===== config.mk =====
export PLATFORM = ihp-sg13g2
export DESIGN_NAME = reg_bank
export DESIGN_NICKNAME = d
export VERILOG_FILES = /design/src/rtl/reg_bank_pkg.sv /design/src/rtl/reg_bank_alu.sv /design/src/rtl/reg_bank.sv
export SDC_FILE = /design/constraint.sdc
export NUM_CORES = 1
export LEC_CHECK = 0
export BUFFER_PORTS_ARGS = -buffer_cell sg13g2_buf_4
export CAP_MARGIN = 15
export CORE_MARGIN = 20
export CORE_UTILIZATION = 40
export DETAILED_ROUTE_END_ITERATION = 10
export GPL_TIMING_DRIVEN = 1
export RECOVER_POWER = 25
export SYNTH_ARGS = -nofsm -noshare
export SYNTH_HDL_FRONTEND = slang
export SYNTH_SLANG_ARGS = --single-unit

===== constraint.sdc =====
create_clock -name clk -period 3.13 [get_ports clk]
set_input_delay 0.939 -clock clk [delete_from_list [all_inputs] [get_ports clk]]
set_output_delay 0.939 -clock clk [all_outputs]
set_load 0.005 [all_outputs]

===== src/rtl/reg_bank_pkg.sv =====
// Op-code definitions for the RISC_SPM register bank, shared with the control-unit decoder.
package reg_bank_pkg;

  typedef logic [2:0] op_t;

  typedef enum logic [2:0] {
    OP_NOP  = 3'b000,
    OP_LOAD = 3'b001,
    OP_CLR  = 3'b010,
    OP_INC  = 3'b011,
    OP_DEC  = 3'b100,
    OP_SHL  = 3'b101,
    OP_SHR  = 3'b110,
    OP_ROL  = 3'b111
  } op_e;

  // True for every op code that modifies the addressed register.
  function automatic logic op_writes(input op_t op);
    return op != OP_NOP;
  endfunction

endpackage


===== src/rtl/reg_bank_alu.sv =====
// Combinational modify unit: next register value and carry for one op; no latency, no flow control.
// Carry is the INC carry-out, DEC borrow, or the bit shifted out of SHL/SHR/ROL.
module reg_bank_alu
  import reg_bank_pkg::*;
#(
  parameter int WIDTH = 8
) (
  input  op_t              op,
  input  logic [WIDTH-1:0] cur,
  input  logic [WIDTH-1:0] data_in,
  output logic [WIDTH-1:0] nxt,
  output logic             carry
);

  logic [WIDTH:0] sum;
  logic [WIDTH:0] dif;

  // One extra bit captures carry-out on INC and borrow on DEC (0 - 1 sets the top bit).
  assign sum = {1'b0, cur} + {{WIDTH{1'b0}}, 1'b1};
  assign dif = {1'b0, cur} - {{WIDTH{1'b0}}, 1'b1};

  always_comb begin
    nxt   = cur;
    carry = 1'b0;
    case (op_e'(op))
      OP_LOAD: nxt = data_in;
      OP_CLR:  nxt = '0;
      OP_INC:  {carry, nxt} = sum;
      OP_DEC:  {carry, nxt} = dif;
      OP_SHL: begin
        nxt   = {cur[WIDTH-2:0], 1'b0};
        carry = cur[WIDTH-1];
      end
      OP_SHR: begin
        nxt   = {1'b0, cur[WIDTH-1:1]};
        carry = cur[0];
      end
      OP_ROL: begin
        nxt   = {cur[WIDTH-2:0], cur[WIDTH-1]};
        carry = cur[WIDTH-1];
      end
      default: begin
        nxt   = cur;
        carry = 1'b0;
      end
    endcase
  end

endmodule


===== src/rtl/reg_bank.sv =====
// DEPTH x WIDTH register bank with one registered modify port, two combinational read ports and zero/carry flags.
// Writes land on the clk edge; with BYPASS=1 reads forward the pending result in the same cycle.
module reg_bank
  import reg_bank_pkg::*;
#(
  parameter int WIDTH  = 8,
  parameter int DEPTH  = 4,
  parameter int BYPASS = 1,
  localparam int AW    = $clog2(DEPTH)
) (
  input  logic             clk,
  input  logic             rst,
  input  logic             load,
  input  op_t              op,
  input  logic [AW-1:0]    wr_addr,
  input  logic [WIDTH-1:0] data_in,
  input  logic [AW-1:0]    rd_addr_a,
  input  logic [AW-1:0]    rd_addr_b,
  output logic [WIDTH-1:0] data_out_a,
  output logic [WIDTH-1:0] data_out_b,
  output logic             zero_flag,
  output logic             carry_flag
);

  localparam logic [AW:0] DEPTH_W = DEPTH[AW:0];

  logic [WIDTH-1:0] bank [DEPTH];
  logic [WIDTH-1:0] cur;
  logic [WIDTH-1:0] stored_a;
  logic [WIDTH-1:0] stored_b;
  logic [WIDTH-1:0] alu_nxt;
  logic             alu_carry;
  logic             wr_in_range;
  logic             exec;
  logic             fwd_a;
  logic             fwd_b;

  assign wr_in_range = ({1'b0, wr_addr} < DEPTH_W);

  // Gating with rst keeps an op that collides with reset from forwarding onto the read ports.
  assign exec = rst && load && op_writes(op) && wr_in_range;

  // Address decode by comparison so non-power-of-two depths read 0 above the top register.
  always_comb begin
    cur      = '0;
    stored_a = '0;
    stored_b = '0;
    for (int i = 0; i < DEPTH; i++) begin
      if (wr_addr == AW'(i)) cur = bank[i];
      if (rd_addr_a == AW'(i)) stored_a = bank[i];
      if (rd_addr_b == AW'(i)) stored_b = bank[i];
    end
  end

  reg_bank_alu #(
    .WIDTH(WIDTH)
  ) u_alu (
    .op     (op),
    .cur    (cur),
    .data_in(data_in),
    .nxt    (alu_nxt),
    .carry  (alu_carry)
  );

  assign fwd_a = (BYPASS != 0) && exec && (rd_addr_a == wr_addr);
  assign fwd_b = (BYPASS != 0) && exec && (rd_addr_b == wr_addr);

  assign data_out_a = fwd_a ? alu_nxt : stored_a;
  assign data_out_b = fwd_b ? alu_nxt : stored_b;

  always_ff @(posedge clk or negedge rst) begin
    if (!rst) begin
      for (int i = 0; i < DEPTH; i++) bank[i] <= '0;
      zero_flag  <= 1'b0;
      carry_flag <= 1'b0;
    end else if (exec) begin
      for (int i = 0; i < DEPTH; i++) begin
        if (wr_addr == AW'(i)) bank[i] <= alu_nxt;
      end
      zero_flag  <= (alu_nxt == '0);
      carry_flag <= alu_carry;
    end
  end

endmodule


==> results.md, run 1 <==
- Status: finished with violations
- Failing checks: setup timing
- Vias after detailed routing: 3017
- Worst-case clock buffer depth: 2
- Ys flop type: sg13g2_dfrbpq_1
- Rows: 30
- Setup WS post-layout: -0.128 ns
- Count of nets left with antenna violations after detail routing: 0
- Post-route Metal2 wirelength: 6630 um
- Worst ir drop on vdd: 0.00165 V
- Cell depth of the worst min-delay path: 2
- Total power: 1.91 mW
- Core Util, Final: 0.520
- Antenna violations before repair: 0
- Peak Freq: 307 MHz
- Final clock period utilization by the worst path: 1.04
- Overflow left after global routing: 0
- Post-synthesis compound-gate area fraction: 0.114
- Biggest area contributors in the synthesized netlist: sg13g2_dfrbpq_1 30%, sg13g2_mux4_1 18%, sg13g2_mux2_1 11%
- Count of TritonRoute iterations in the first routing pass: 4
- Leak pwr: 441 nW
- Portion of the post-synthesis area used by sequential elements: 0.304
- Routed length on Metal3: 6060 um
- Iteration-0 DRC Markers: 187
- Xor-xnor portion of the synthesized cell area: 0.0398
- Most frequent cells in the layout: 101 x sg13g2_buf_1, 44 x sg13g2_buf_4, 34 x sg13g2_mux2_1, 34 x sg13g2_dfrbpq_1, 26 x sg13g2_mux4_1
- Critical Setup Path Class: in -> out
- CTS clock-pin slew for the worst setup and hold paths: 0.04 ns
- Post-synthesis instance area: 5480 sq um
- All-layer global routing usage: 0.0741
- Count of cell types in the netlist: 30
- CTS tree: done
- Transition time at the pin with the least slew margin: 0.495 ns
- Launch point of the worst reg-to-reg path: bank[8]
- Ratio of routed vias to standard cells: 6.62
- Worst Hold Endpoint: zero_flag
- Final slew viol count: 0
- Die Ht: 157 um
- Number of buffers inserted by port buffering: 37
- RSZ-0062 raised after global routing: yes
- Inserted Clock Buffers: 9
- Power per cell area: 277 nW/um^2
- Share of synthesized area spent on multiplexers: 0.293
- Post-synthesis cell count: 316
- Largest net degree at the start of global routing: 9
- First-pass GRT wire length: 20000 um
- Post-synthesis sequential element count: 34
- Half-perimeter wire length of the detailed placement result: 10100 um
- Yosys top cell area share: 0.304
- CTS H-tree depth: 3
- CTS Hold Buffers Added: 0
- Commonest non-fill, non-tap cell in the layout: sg13g2_buf_1
- Total Die Area: 24700 sq um
- Worst Reg-to-Reg Cells: 23
- Fill cell count: 751
- Vias in the first global route: 2944
- Number of failing setup endpoints in the final timing report: 9
- Source of the worst hold timing path: zero_flag
- Type of the tightest min-delay check: reg -> reg
- Area occupied by registers: 1670 sq um
- Dominant cell type by area after synthesis: sg13g2_dfrbpq_1
- Fraction of the mapped netlist area in simple logic gates: 0.163
- # diodes: 0
- Boundary pin count: 38
- Shortest clock period the worst path allows after layout: 3.26 ns
- Number of max-cap violations: 0
- R2R setup slack: 0.60 ns
- Worst-path fanout max: 8
- Number of well taps: 0
- Pins over their fanout limit: 0
- Hold violation total from the final report: 0
- Hold_ws: 0.322 ns
- Count of unresolved DRC violations after routing: 0
- Total number of clock tree sinks: 34
- Routability congestion estimate: 0.501
- Total routed wirelength: 13500 um
- Width of the die: 157 um
- Mapped Avg Cell Area: 17.3 sq um
- Area of the core: 13200 sq um
- Setup crit end kind: output pin
- Initial cell density of the core: 0.414
- Latest clock arrival within the worst-skew pair: 0.23 ns
- Area grow syn2layout: 25.6%
- Clock Skews: 0.00721 ns
- Yosys Warn Count: 1
- Worst rel slew slack: 0.803
- Layout cell share with drive strength beyond 1: 0.180
- Data required, critical path: 2.19 ns
- Metal4 routed WL: 828 um
- CP arrival: 2.32 ns
- Critical path launch point type: primary input
- Dominant combinational cell family by area after synthesis: multiplexers
- Detail-routed net length per standard cell: 29.6 um
- Total area of multi-input combinational cells: 3400 sq um
- Endpoint of the worst-slack reg-to-reg timing path: carry_flag
- Number of nets in the synthesized netlist: 336
- Final-stage net count: 472
- Clock root buffer: sg13g2_buf_4
-- cells by family (layout without fill, tap and decap cells) --
family / Yosys count / count (layout)
xor+xnor: 15 / 15
compound gates: 60 / 60
flops: 34 / 34
mux: 60 / 60
simple gates: 103 / 103
buf+inv: 44 / 184
-- cell type report --
cell class | instances | area share
Multi-Input combinational cell | 238 | 0.494
Clock inverter | 6 | 0.00475
Timing Repair Buffer | 160 | 0.233
Inverter | 9 | 0.00738
Clock buffer | 9 | 0.0190
Sequential cell | 34 | 0.242
-- stage by stage --
stage / setup slack [ns] / setup TNS [ns] / instance area, sq um / instances
final: -0.128 / -0.772 / 6880 / 456
after global routing: -0.203 / -1.56 / 6880 / 456
after CTS: -0.0563 / -0.290 / 6710 / 449
after detailed placement: -0.143 / -1.27 / 6280 / 407
after global placement: -0.158 / -1.15 / 6280 / 407
after floorplan: 0.0149 / 0 / 5480 / 316
-- registers in the layout, summed over array words and instances (netlist names) --
| signal | flops |
|---|---|
| carry_flag | 1 |
| bank | 32 |
| zero_flag | 1 |
-- cell usage after synthesis (3+ instances only) --
cell,number
sg13g2_dfrbpq_1,34
sg13g2_mux2_1,34
sg13g2_nor2_1,31
sg13g2_mux4_1,26
sg13g2_nand2_1,25
sg13g2_o21ai_1,22
sg13g2_a21oi_1,16
sg13g2_buf_1,16
sg13g2_buf_2,12
sg13g2_a22oi_1,10
sg13g2_xor2_1,10
sg13g2_a221oi_1,9
sg13g2_nor3_1,9
sg13g2_inv_1,8
sg13g2_and2_1,7
sg13g2_nand3_1,6
sg13g2_nor2b_1,5
sg13g2_xnor2_1,5
sg13g2_buf_4,4
sg13g2_nand2b_1,4
sg13g2_a21o_1,3
sg13g2_and3_1,3
sg13g2_buf_16,3
sg13g2_nand3b_1,3
sg13g2_nand4_1,3
-- worst max-delay path by stage --
| stage | start | end | slack, ns |
|---|---|---|---|
| 3_5_place_dp | wr_addr[0] | data_out_b[6] | -0.14 |
| 2_1_floorplan | wr_addr[0] | data_out_a[7] | 0.01 |
| 4_1_cts | wr_addr[0] | data_out_a[7] | -0.06 |
| 3_3_place_gp | wr_addr[0] | data_out_a[6] | -0.16 |
| 6_report | wr_addr[0] | data_out_b[4] | -0.13 |
| 5_1_grt | wr_addr[0] | data_out_a[6] | -0.20 |
-- what timing repair did --
| item | CTS | global route |
|---|---|---|
| setup buffers | 27 | 15 |
| gates resized for setup | 12 | 17 |
| setup endpoints to repair | 14 | 15 |
| pin swaps | 10 | 18 |
-- routing by layer --
layer / share of wire / global-route usage / vias up
Metal4: 0.061 / 0.00358 / 0
Metal1: - / - / 1489
Metal3: 0.45 / 0.118 / 125
Metal2: 0.49 / 0.183 / 1403
Metal5: 0 / 0 / -
-- power by group --
part           internal (mW)  switching [mW]  total (mW)
Combinational          0.450           0.350       0.800
Sequential             0.767           0.116       0.883
Clock                  0.111           0.111       0.223
Total                   1.33           0.577        1.91
-- critical path, cell delays in order --
cell and delay (ns):
sg13g2_buf_16 0.06, sg13g2_buf_2 0.09, sg13g2_mux4_1 0.35, sg13g2_buf_1 0.11
sg13g2_mux2_1 0.11, sg13g2_a221oi_1 0.20, sg13g2_o21ai_1 0.15, sg13g2_nor2_2 0.12
sg13g2_o21ai_1 0.09, sg13g2_buf_4 0.09
(Power assumes the default switching activity.)
==> run 2, diff against run 1 <==
--- a/config.mk
+++ b/config.mk
@@ -5,6 +5,7 @@
 export SDC_FILE = /design/constraint.sdc
 export NUM_CORES = 1
 export LEC_CHECK = 0
+export ABC_AREA = 1
 export BUFFER_PORTS_ARGS = -buffer_cell sg13g2_buf_4
 export CAP_MARGIN = 15
 export CORE_MARGIN = 20
==> results.md, run 2 <==
- Status: finished with violations
- Failing checks: setup timing
- Routability congestion estimate: 0.505
- Total number of clock tree sinks: 34
- Dominant cell type by area after synthesis: sg13g2_dfrbpq_1
- Post-synthesis sequential element count: 34
- Iteration-0 DRC Markers: 341
- Post-synthesis cell count: 429
- Largest net degree at the start of global routing: 9
- Power share of the clock group: 0.140
- All-layer global routing usage: 0.0789
- Rows: 29
- Maximum cell stage delay along the critical path: 0.15 ns
- Number of max-cap violations: 0
- Data required, critical path: 2.19 ns
- Post-synthesis instance area: 5080 sq um
- Fraction of power consumed by sequential logic: 0.508
- CTS tree: done
- Count of unresolved DRC violations after routing: 0
- Metal4 Resource Use GR: 0.00117
- Logic pwr share: 0.352
- Xor-xnor portion of the synthesized cell area: 0.0171
- Number of flip-flops under the largest register name: 32
- Sequence of cells on the critical path: buf_16, nor2_2, nand2_2, nand2_2, nor2_2, nor2_2, nand3_1, nor2_2, nand3b_1, buf_2, nor2_2, nand2_1, nand2_1, a21oi_2, buf_8, a21oi_2, buf_8
- Inserted Clock Buffers: 9
- Biggest area contributors in the synthesized netlist: sg13g2_dfrbpq_1 33%, sg13g2_nand2_1 15%, sg13g2_nor2_1 8.9%
- Ys flop type: sg13g2_dfrbpq_1
- Half-perimeter wire length of the detailed placement result: 10500 um
- Worst Reg-to-Reg Cells: 31
- Mapped Avg Cell Area: 11.9 sq um
- Number of buffers inserted by port buffering: 37
- Shortest clock period the worst path allows after layout: 3.32 ns
- Dominant combinational cell family by area after synthesis: simple AND/OR/NAND/NOR gates
- Worst path depth: 17
- Leak pwr: 382 nW
- Most frequent cells in the layout: 112 x sg13g2_buf_1, 91 x sg13g2_nand2_1, 60 x sg13g2_nor2_1
- Clock Skews: 0.00567 ns
- Portion of the post-synthesis area used by sequential elements: 0.328
- Switching part of the total power: 0.300
- Vias in the first global route: 3358
- Ratio of routed vias to standard cells: 6.06
- Pins over their fanout limit: 0
- Initial cell density of the core: 0.413
- Register name with the most flops: bank
- Hold_ws: 0.306 ns
- Metal2 capacity usage during global routing: 0.196
- Fraction of the mapped netlist area in simple logic gates: 0.401
- Total Die Area: 23300 sq um
- Worst rel slew slack: 0.810
- # diodes: 0
- CTS clock-pin slew for the worst setup and hold paths: 0.04 ns
- Peak Freq: 302 MHz
- Number of nets in the synthesized netlist: 449
- Area grow syn2layout: 34.5%
- Registers with the highest flip-flop counts: bank (32), carry_flag (1), zero_flag (1)
- Boundary pin count: 38
- Worst-path fanout max: 7
- Type of the tightest min-delay check: reg -> reg
- Width of the die: 153 um
- Critical Setup Path Class: in -> out
- Final slew viol count: 0
- Setup slack at placement: -0.0885 ns
- Cell depth of the worst min-delay path: 2
- CTS H-tree depth: 3
- Global Route Metal3 Usage: 0.126
- CP arrival: 2.38 ns
- Critical path launch point type: primary input
- Commonest non-fill, non-tap cell in the layout: sg13g2_buf_1
- Critical-path cell with the highest stage delay: sg13g2_nand3b_1
- Overflow left after global routing: 0
- Internal power: 1.12 mW
- Setup WS post-layout: -0.187 ns
- Count of cell types in the netlist: 31
- Number of failing setup endpoints in the final timing report: 9
- Antenna violations before repair: 0
- Count of nets left with antenna violations after detail routing: 0
- Latest clock arrival within the worst-skew pair: 0.23 ns
- Hold violation total from the final report: 0
- Post-synthesis compound-gate area fraction: 0.179
- Gate family responsible for the most delay along the worst path: simple AND/OR/NAND/NOR gates
- Count of TritonRoute iterations in the first routing pass: 5
- First-pass GRT wire length: 21300 um
- Transition time at the pin with the least slew margin: 0.477 ns
- Number of well taps: 0
- Clock root buffer: sg13g2_buf_4
- Gr busiest metal: Metal2
- RSZ-0062 raised after global routing: yes
- Count leader, synth: sg13g2_nand2_1
- Final clock period utilization by the worst path: 1.06
- Layout cell share with drive strength beyond 1: 0.204
- Share of synthesized area spent on multiplexers: 0.00714
- Total routed wirelength: 13700 um
- Worst ir drop on vdd: 0.00368 V
- Setup crit end kind: output pin
- Most frequent cell on the critical path: sg13g2_nor2_2
- Area of the core: 12300 sq um
- Count of buffering cells on the critical path with inverters included: 4
- Vias after detailed routing: 3625
- Detail-routed net length per standard cell: 22.9 um
- Yosys Warn Count: 1
- Worst-case clock buffer depth: 2
- Synth cell count leaders: 104 x sg13g2_nand2_1, 62 x sg13g2_nor2_1, 36 x sg13g2_inv_1
- Switching power: 0.480 mW
- Die Ht: 153 um
- Yosys top cell area share: 0.328
- Final-stage net count: 614
- Power per cell area: 234 nW/um^2
run 2: cell types whose count changed in the layout (fill, tap and decap cells not counted), moves of 24 or more:
| cell | previous run | this run |
|---|---|---|
| sg13g2_nand3_1 | 6 | 33 |
| sg13g2_nand2_1 | 25 | 91 |
| sg13g2_nor2_1 | 25 | 60 |
| sg13g2_mux4_1 | 26 | 0 |
| sg13g2_inv_1 | 14 | 38 |
| sg13g2_mux2_1 | 34 | 2 |
run 2: repair_timing:
action	in CTS	in global routing
endpoints found under the setup margin	8	17
setup buffers	35	20
hold buffers	0	0
pin swaps	11	17
hold endpoints to repair	0	0
resized for setup	18	30
run 2: layer usage:
layer | wire length (um) | part of all wire | vias up
Metal5 | 33 | 0.0024 | -
Metal4 | 892 | 0.065 | 2
Metal3 | 6230 | 0.46 | 155
Metal2 | 6520 | 0.48 | 1670
Metal1 | - | - | 1798
run 2: path summary, 6_finish.rpt:
path / startpoint / to / slack, ns
hold / removal: zero_flag / zero_flag / 0.31
max in group asynchronous: rst / bank[24] / 1.59
setup reg to reg: bank[8] / zero_flag / 0.55
hold reg to reg: zero_flag / zero_flag / 0.31
setup / recovery: wr_addr[1] / data_out_b[7] / -0.19
min in group asynchronous: rst / bank[3] / 1.02
run 2: metrics by stage:
step | instance area [sq um] | util | power [mW] | std cells | TNS, ns
6_report | 6840 | 0.555 | 1.60 | 598 | -0.829
5_1_grt | 6840 | 0.555 | 1.69 | 598 | -1.90
4_1_cts | 6640 | 0.539 | 1.56 | 586 | -0.199
3_5_place_dp | 6110 | 0.496 | 1.30 | 537 | -0.272
3_3_place_gp | 6110 | 0.496 | 1.29 | 537 | -0.0370
2_1_floorplan | 5080 | - | 1.07 | 429 | 0
run 2: power by group through the flow:
stage | Clock, mW | Combinational [mW] | Sequential, mW
2_1_floorplan | 0 | 0.280 | 0.786
4_1_cts | 0.228 | 0.520 | 0.813
3_3_place_gp | 0 | 0.474 | 0.819
3_5_place_dp | 0 | 0.481 | 0.817
5_1_grt | 0.247 | 0.621 | 0.824
6_report | 0.224 | 0.564 | 0.814
run 2: cell type report:
class / count / area [sq um]
Sequential cell: 34 / 1670
Inverter: 39 / 229
Fill cell: 724 / 5480
Multi-Input combinational cell: 346 / 3170
Timing Repair Buffer: 164 / 1610
Clock inverter: 6 / 32.7
Clock buffer: 9 / 131
run 2: worst reg2reg max path, delay by kind of cell (launching register included):
kind | cells | stage delay [ns]
compound gates | 1 | 0.04
buf+inv | 18 | 1.23
flops | 1 | 0.24
simple gates | 12 | 0.94
run 2: cell families (layout without fill, tap and decap cells):
kind of cell | count (synthesis) | in the layout
AND/OR/NAND/NOR | 249 | 249
AO/OA/AOI/OAI | 89 | 89
buffers and inverters | 49 | 218
flip-flops | 34 | 34
XOR/XNOR | 6 | 6
multiplexers | 2 | 2
==> run 3, diff against run 2 <==
==> constraint.sdc (replaced) <==
create_clock -name clk -period 4.2 [get_ports clk]
set_input_delay 1.26 -clock clk [delete_from_list [all_inputs] [get_ports clk]]
set_output_delay 1.26 -clock clk [all_outputs]
set_load 0.005 [all_outputs]
==> results.md, run 3 (synthesis results as in run 2) <==
- Iteration-0 DRC Markers: 198
- Count of buffering cells on the critical path with inverters included: 3
- Status: finished, final reports clean
- Vias in the first global route: 3171
- Worst-case clock buffer depth: 2
- Critical-path cell with the highest stage delay: sg13g2_a21oi_2
- All-layer global routing usage: 0.0738
- Critical path launch point type: primary input
- Worst Reg-to-Reg Cells: 13
- Worst-path fanout max: 8
- Maximum cell stage delay along the critical path: 0.17 ns
- Total number of clock tree sinks: 34
- CTS clock-pin slew for the worst setup and hold paths: 0.04 ns
- Register name with the most flops: bank
- RSZ-0062 raised after global routing: no
- Vias after detailed routing: 3152
- Number of max-cap violations: 0
- Number of flip-flops under the largest register name: 32
- Worst rel slew slack: 0.833
- Count of cells resized by post-cts repair: 0
- Ratio of routed vias to standard cells: 6.41
- Total area of multi-input combinational cells: 3070 sq um
- Area after detailed placement: 5650 sq um
- Final clock period utilization by the worst path: 0.953
- Antenna violations before repair: 0
- Critical Setup Path Class: in -> out
- Commonest non-fill, non-tap cell in the layout: sg13g2_nand2_1
- Cell depth of the worst min-delay path: 2
- Peak Freq: 250 MHz
- Number of well taps: 0
- CTS Hold Buffers Added: 0
- Registers with the highest flip-flop counts: bank (32), carry_flag (1), zero_flag (1)
- Final-stage net count: 508
- Latest clock arrival within the worst-skew pair: 0.23 ns
- Type of the tightest min-delay check: reg -> reg
- Leak pwr: 428 nW
- Half-perimeter wire length of the detailed placement result: 9810 um
- Count of nets left with antenna violations after detail routing: 0
- Non-filler cells, final: 492
- Number of buffers inserted by port buffering: 37
- Count of unresolved DRC violations after routing: 0
- Layout cell share with drive strength beyond 1: 0.161
- Setup crit end kind: output pin
- Number of failing setup endpoints in the final timing report: 0
- Sum of negative setup slack: 0 ns
- Post-CTS setup buffer count: 0
- Area grow syn2layout: 14.1%
- CTS tree: done
- Shortest clock period the worst path allows after layout: 4.00 ns
- Worst path depth: 15
- # diodes: 0
- Detail-routed net length per standard cell: 25.2 um
- Area of the core: 12300 sq um
- Total Die Area: 23300 sq um
- Width of the die: 153 um
- Boundary pin count: 38
- Worst ir drop on vdd: 0.00256 V
- Clock root buffer: sg13g2_buf_4
- Clock Skews: 0.00373 ns
- Die Ht: 153 um
- Sequence of cells on the critical path: buf_4, inv_4, nor2_2, nand2_1, nand2_1, nor2_2, nor2_2, nand3_1, nor2_2, nand3b_1, nand2_1, nand3_1, a21oi_2, a21oi_2, buf_4
- Count of TritonRoute iterations in the first routing pass: 5
- Pins over their fanout limit: 0
- Transition time at the pin with the least slew margin: 0.419 ns
- Initial cell density of the core: 0.413
- Power per cell area: 188 nW/um^2
- Number of instances in the placed design: 477
- Largest net degree at the start of global routing: 9
- CP arrival: 2.74 ns
- Area occupied by registers: 1670 sq um
- Total routed wirelength: 12400 um
- Gate family responsible for the most delay along the worst path: simple AND/OR/NAND/NOR gates
- Routability congestion estimate: 0.502
- Overflow left after global routing: 0
- Final standard cell area without fillers: 5800 sq um
- Inserted Clock Buffers: 9
- Hold violation total from the final report: 0
- Data required, critical path: 2.94 ns
- CTS H-tree depth: 3
- Most frequent cells in the layout: 104 x sg13g2_nand2_1, 62 x sg13g2_nor2_1, 45 x sg13g2_buf_4
- Most frequent cell on the critical path: sg13g2_nor2_2
- Fill cell count: 787
- Final slew viol count: 0
- First-pass GRT wire length: 19800 um
- Rows: 29
run 3: cell types whose count changed in the layout (fill, tap and decap cells not counted), moves of 2 or more:
cell            previous run  this run
sg13g2_nor2_1             60        62
sg13g2_a21oi_2            13         7
sg13g2_buf_16              2         0
sg13g2_buf_1             112        22
sg13g2_inv_2               6         2
sg13g2_nand2_2            23        10
sg13g2_nor2_2             12        10
sg13g2_buf_2              12         0
sg13g2_buf_4              42        45
sg13g2_nand2_1            91       104
sg13g2_inv_1              38        42
sg13g2_a21oi_1            27        33
sg13g2_buf_8               5         0
run 3: worst paths after layout:
path / startpoint / to / slack (ns)
min in group asynchronous: rst / bank[31] / 1.30
worst min-delay path: zero_flag / zero_flag / 0.31
max in group asynchronous: rst / bank[24] / 2.14
worst max-delay path: wr_addr[0] / data_out_a[7] / 0.20
worst min register to register: zero_flag / zero_flag / 0.31
worst max register to register: bank[9] / bank[31] / 2.51
run 3: metrics by stage:
step | util | power [mW] | hold slack [ns] | worst slack [ns]
finish | 0.471 | 1.09 | 0.307 | 0.196
global route | 0.471 | 1.16 | 0.337 | 0.0314
CTS | 0.472 | 1.10 | 0.313 | 0.204
detailed placement | 0.459 | 0.933 | 0.299 | 0.203
global placement | 0.459 | 0.928 | 0.296 | 0.244
floorplan | - | 0.795 | 0.282 | 0.559
run 3: final cells by class:
| cell class | instances | area share |
|---|---|---|
| Multi-Input combinational cell | 346 | 0.529 |
| Sequential cell | 34 | 0.287 |
| Timing Repair Buffer | 58 | 0.118 |
| Inverter | 39 | 0.0381 |
| Clock buffer | 9 | 0.0225 |
| Clock inverter | 6 | 0.00563 |
run 3: routing by layer:
layer	GRT usage	up-vias	part of all wire	routed length [um]
Metal5	0	-	0.00065	8
Metal4	0.00292	3	0.061	753
Metal3	0.129	100	0.48	5990
Metal2	0.167	1470	0.45	5630
Metal1	-	1579	-	-
run 3: power by group:
group | internal [mW] | switching [mW]
registers | 0.545 | 0.0597
clock network | 0.0826 | 0.0796
logic | 0.145 | 0.180
run 3: worst reg2reg max path: cells and delay by family (launching register included):
family / cells / stage delay (ns)
flip-flops: 1 / 0.22
buffers and inverters: 1 / 0.18
AO/OA/AOI/OAI: 2 / 0.24
AND/OR/NAND/NOR: 10 / 0.93
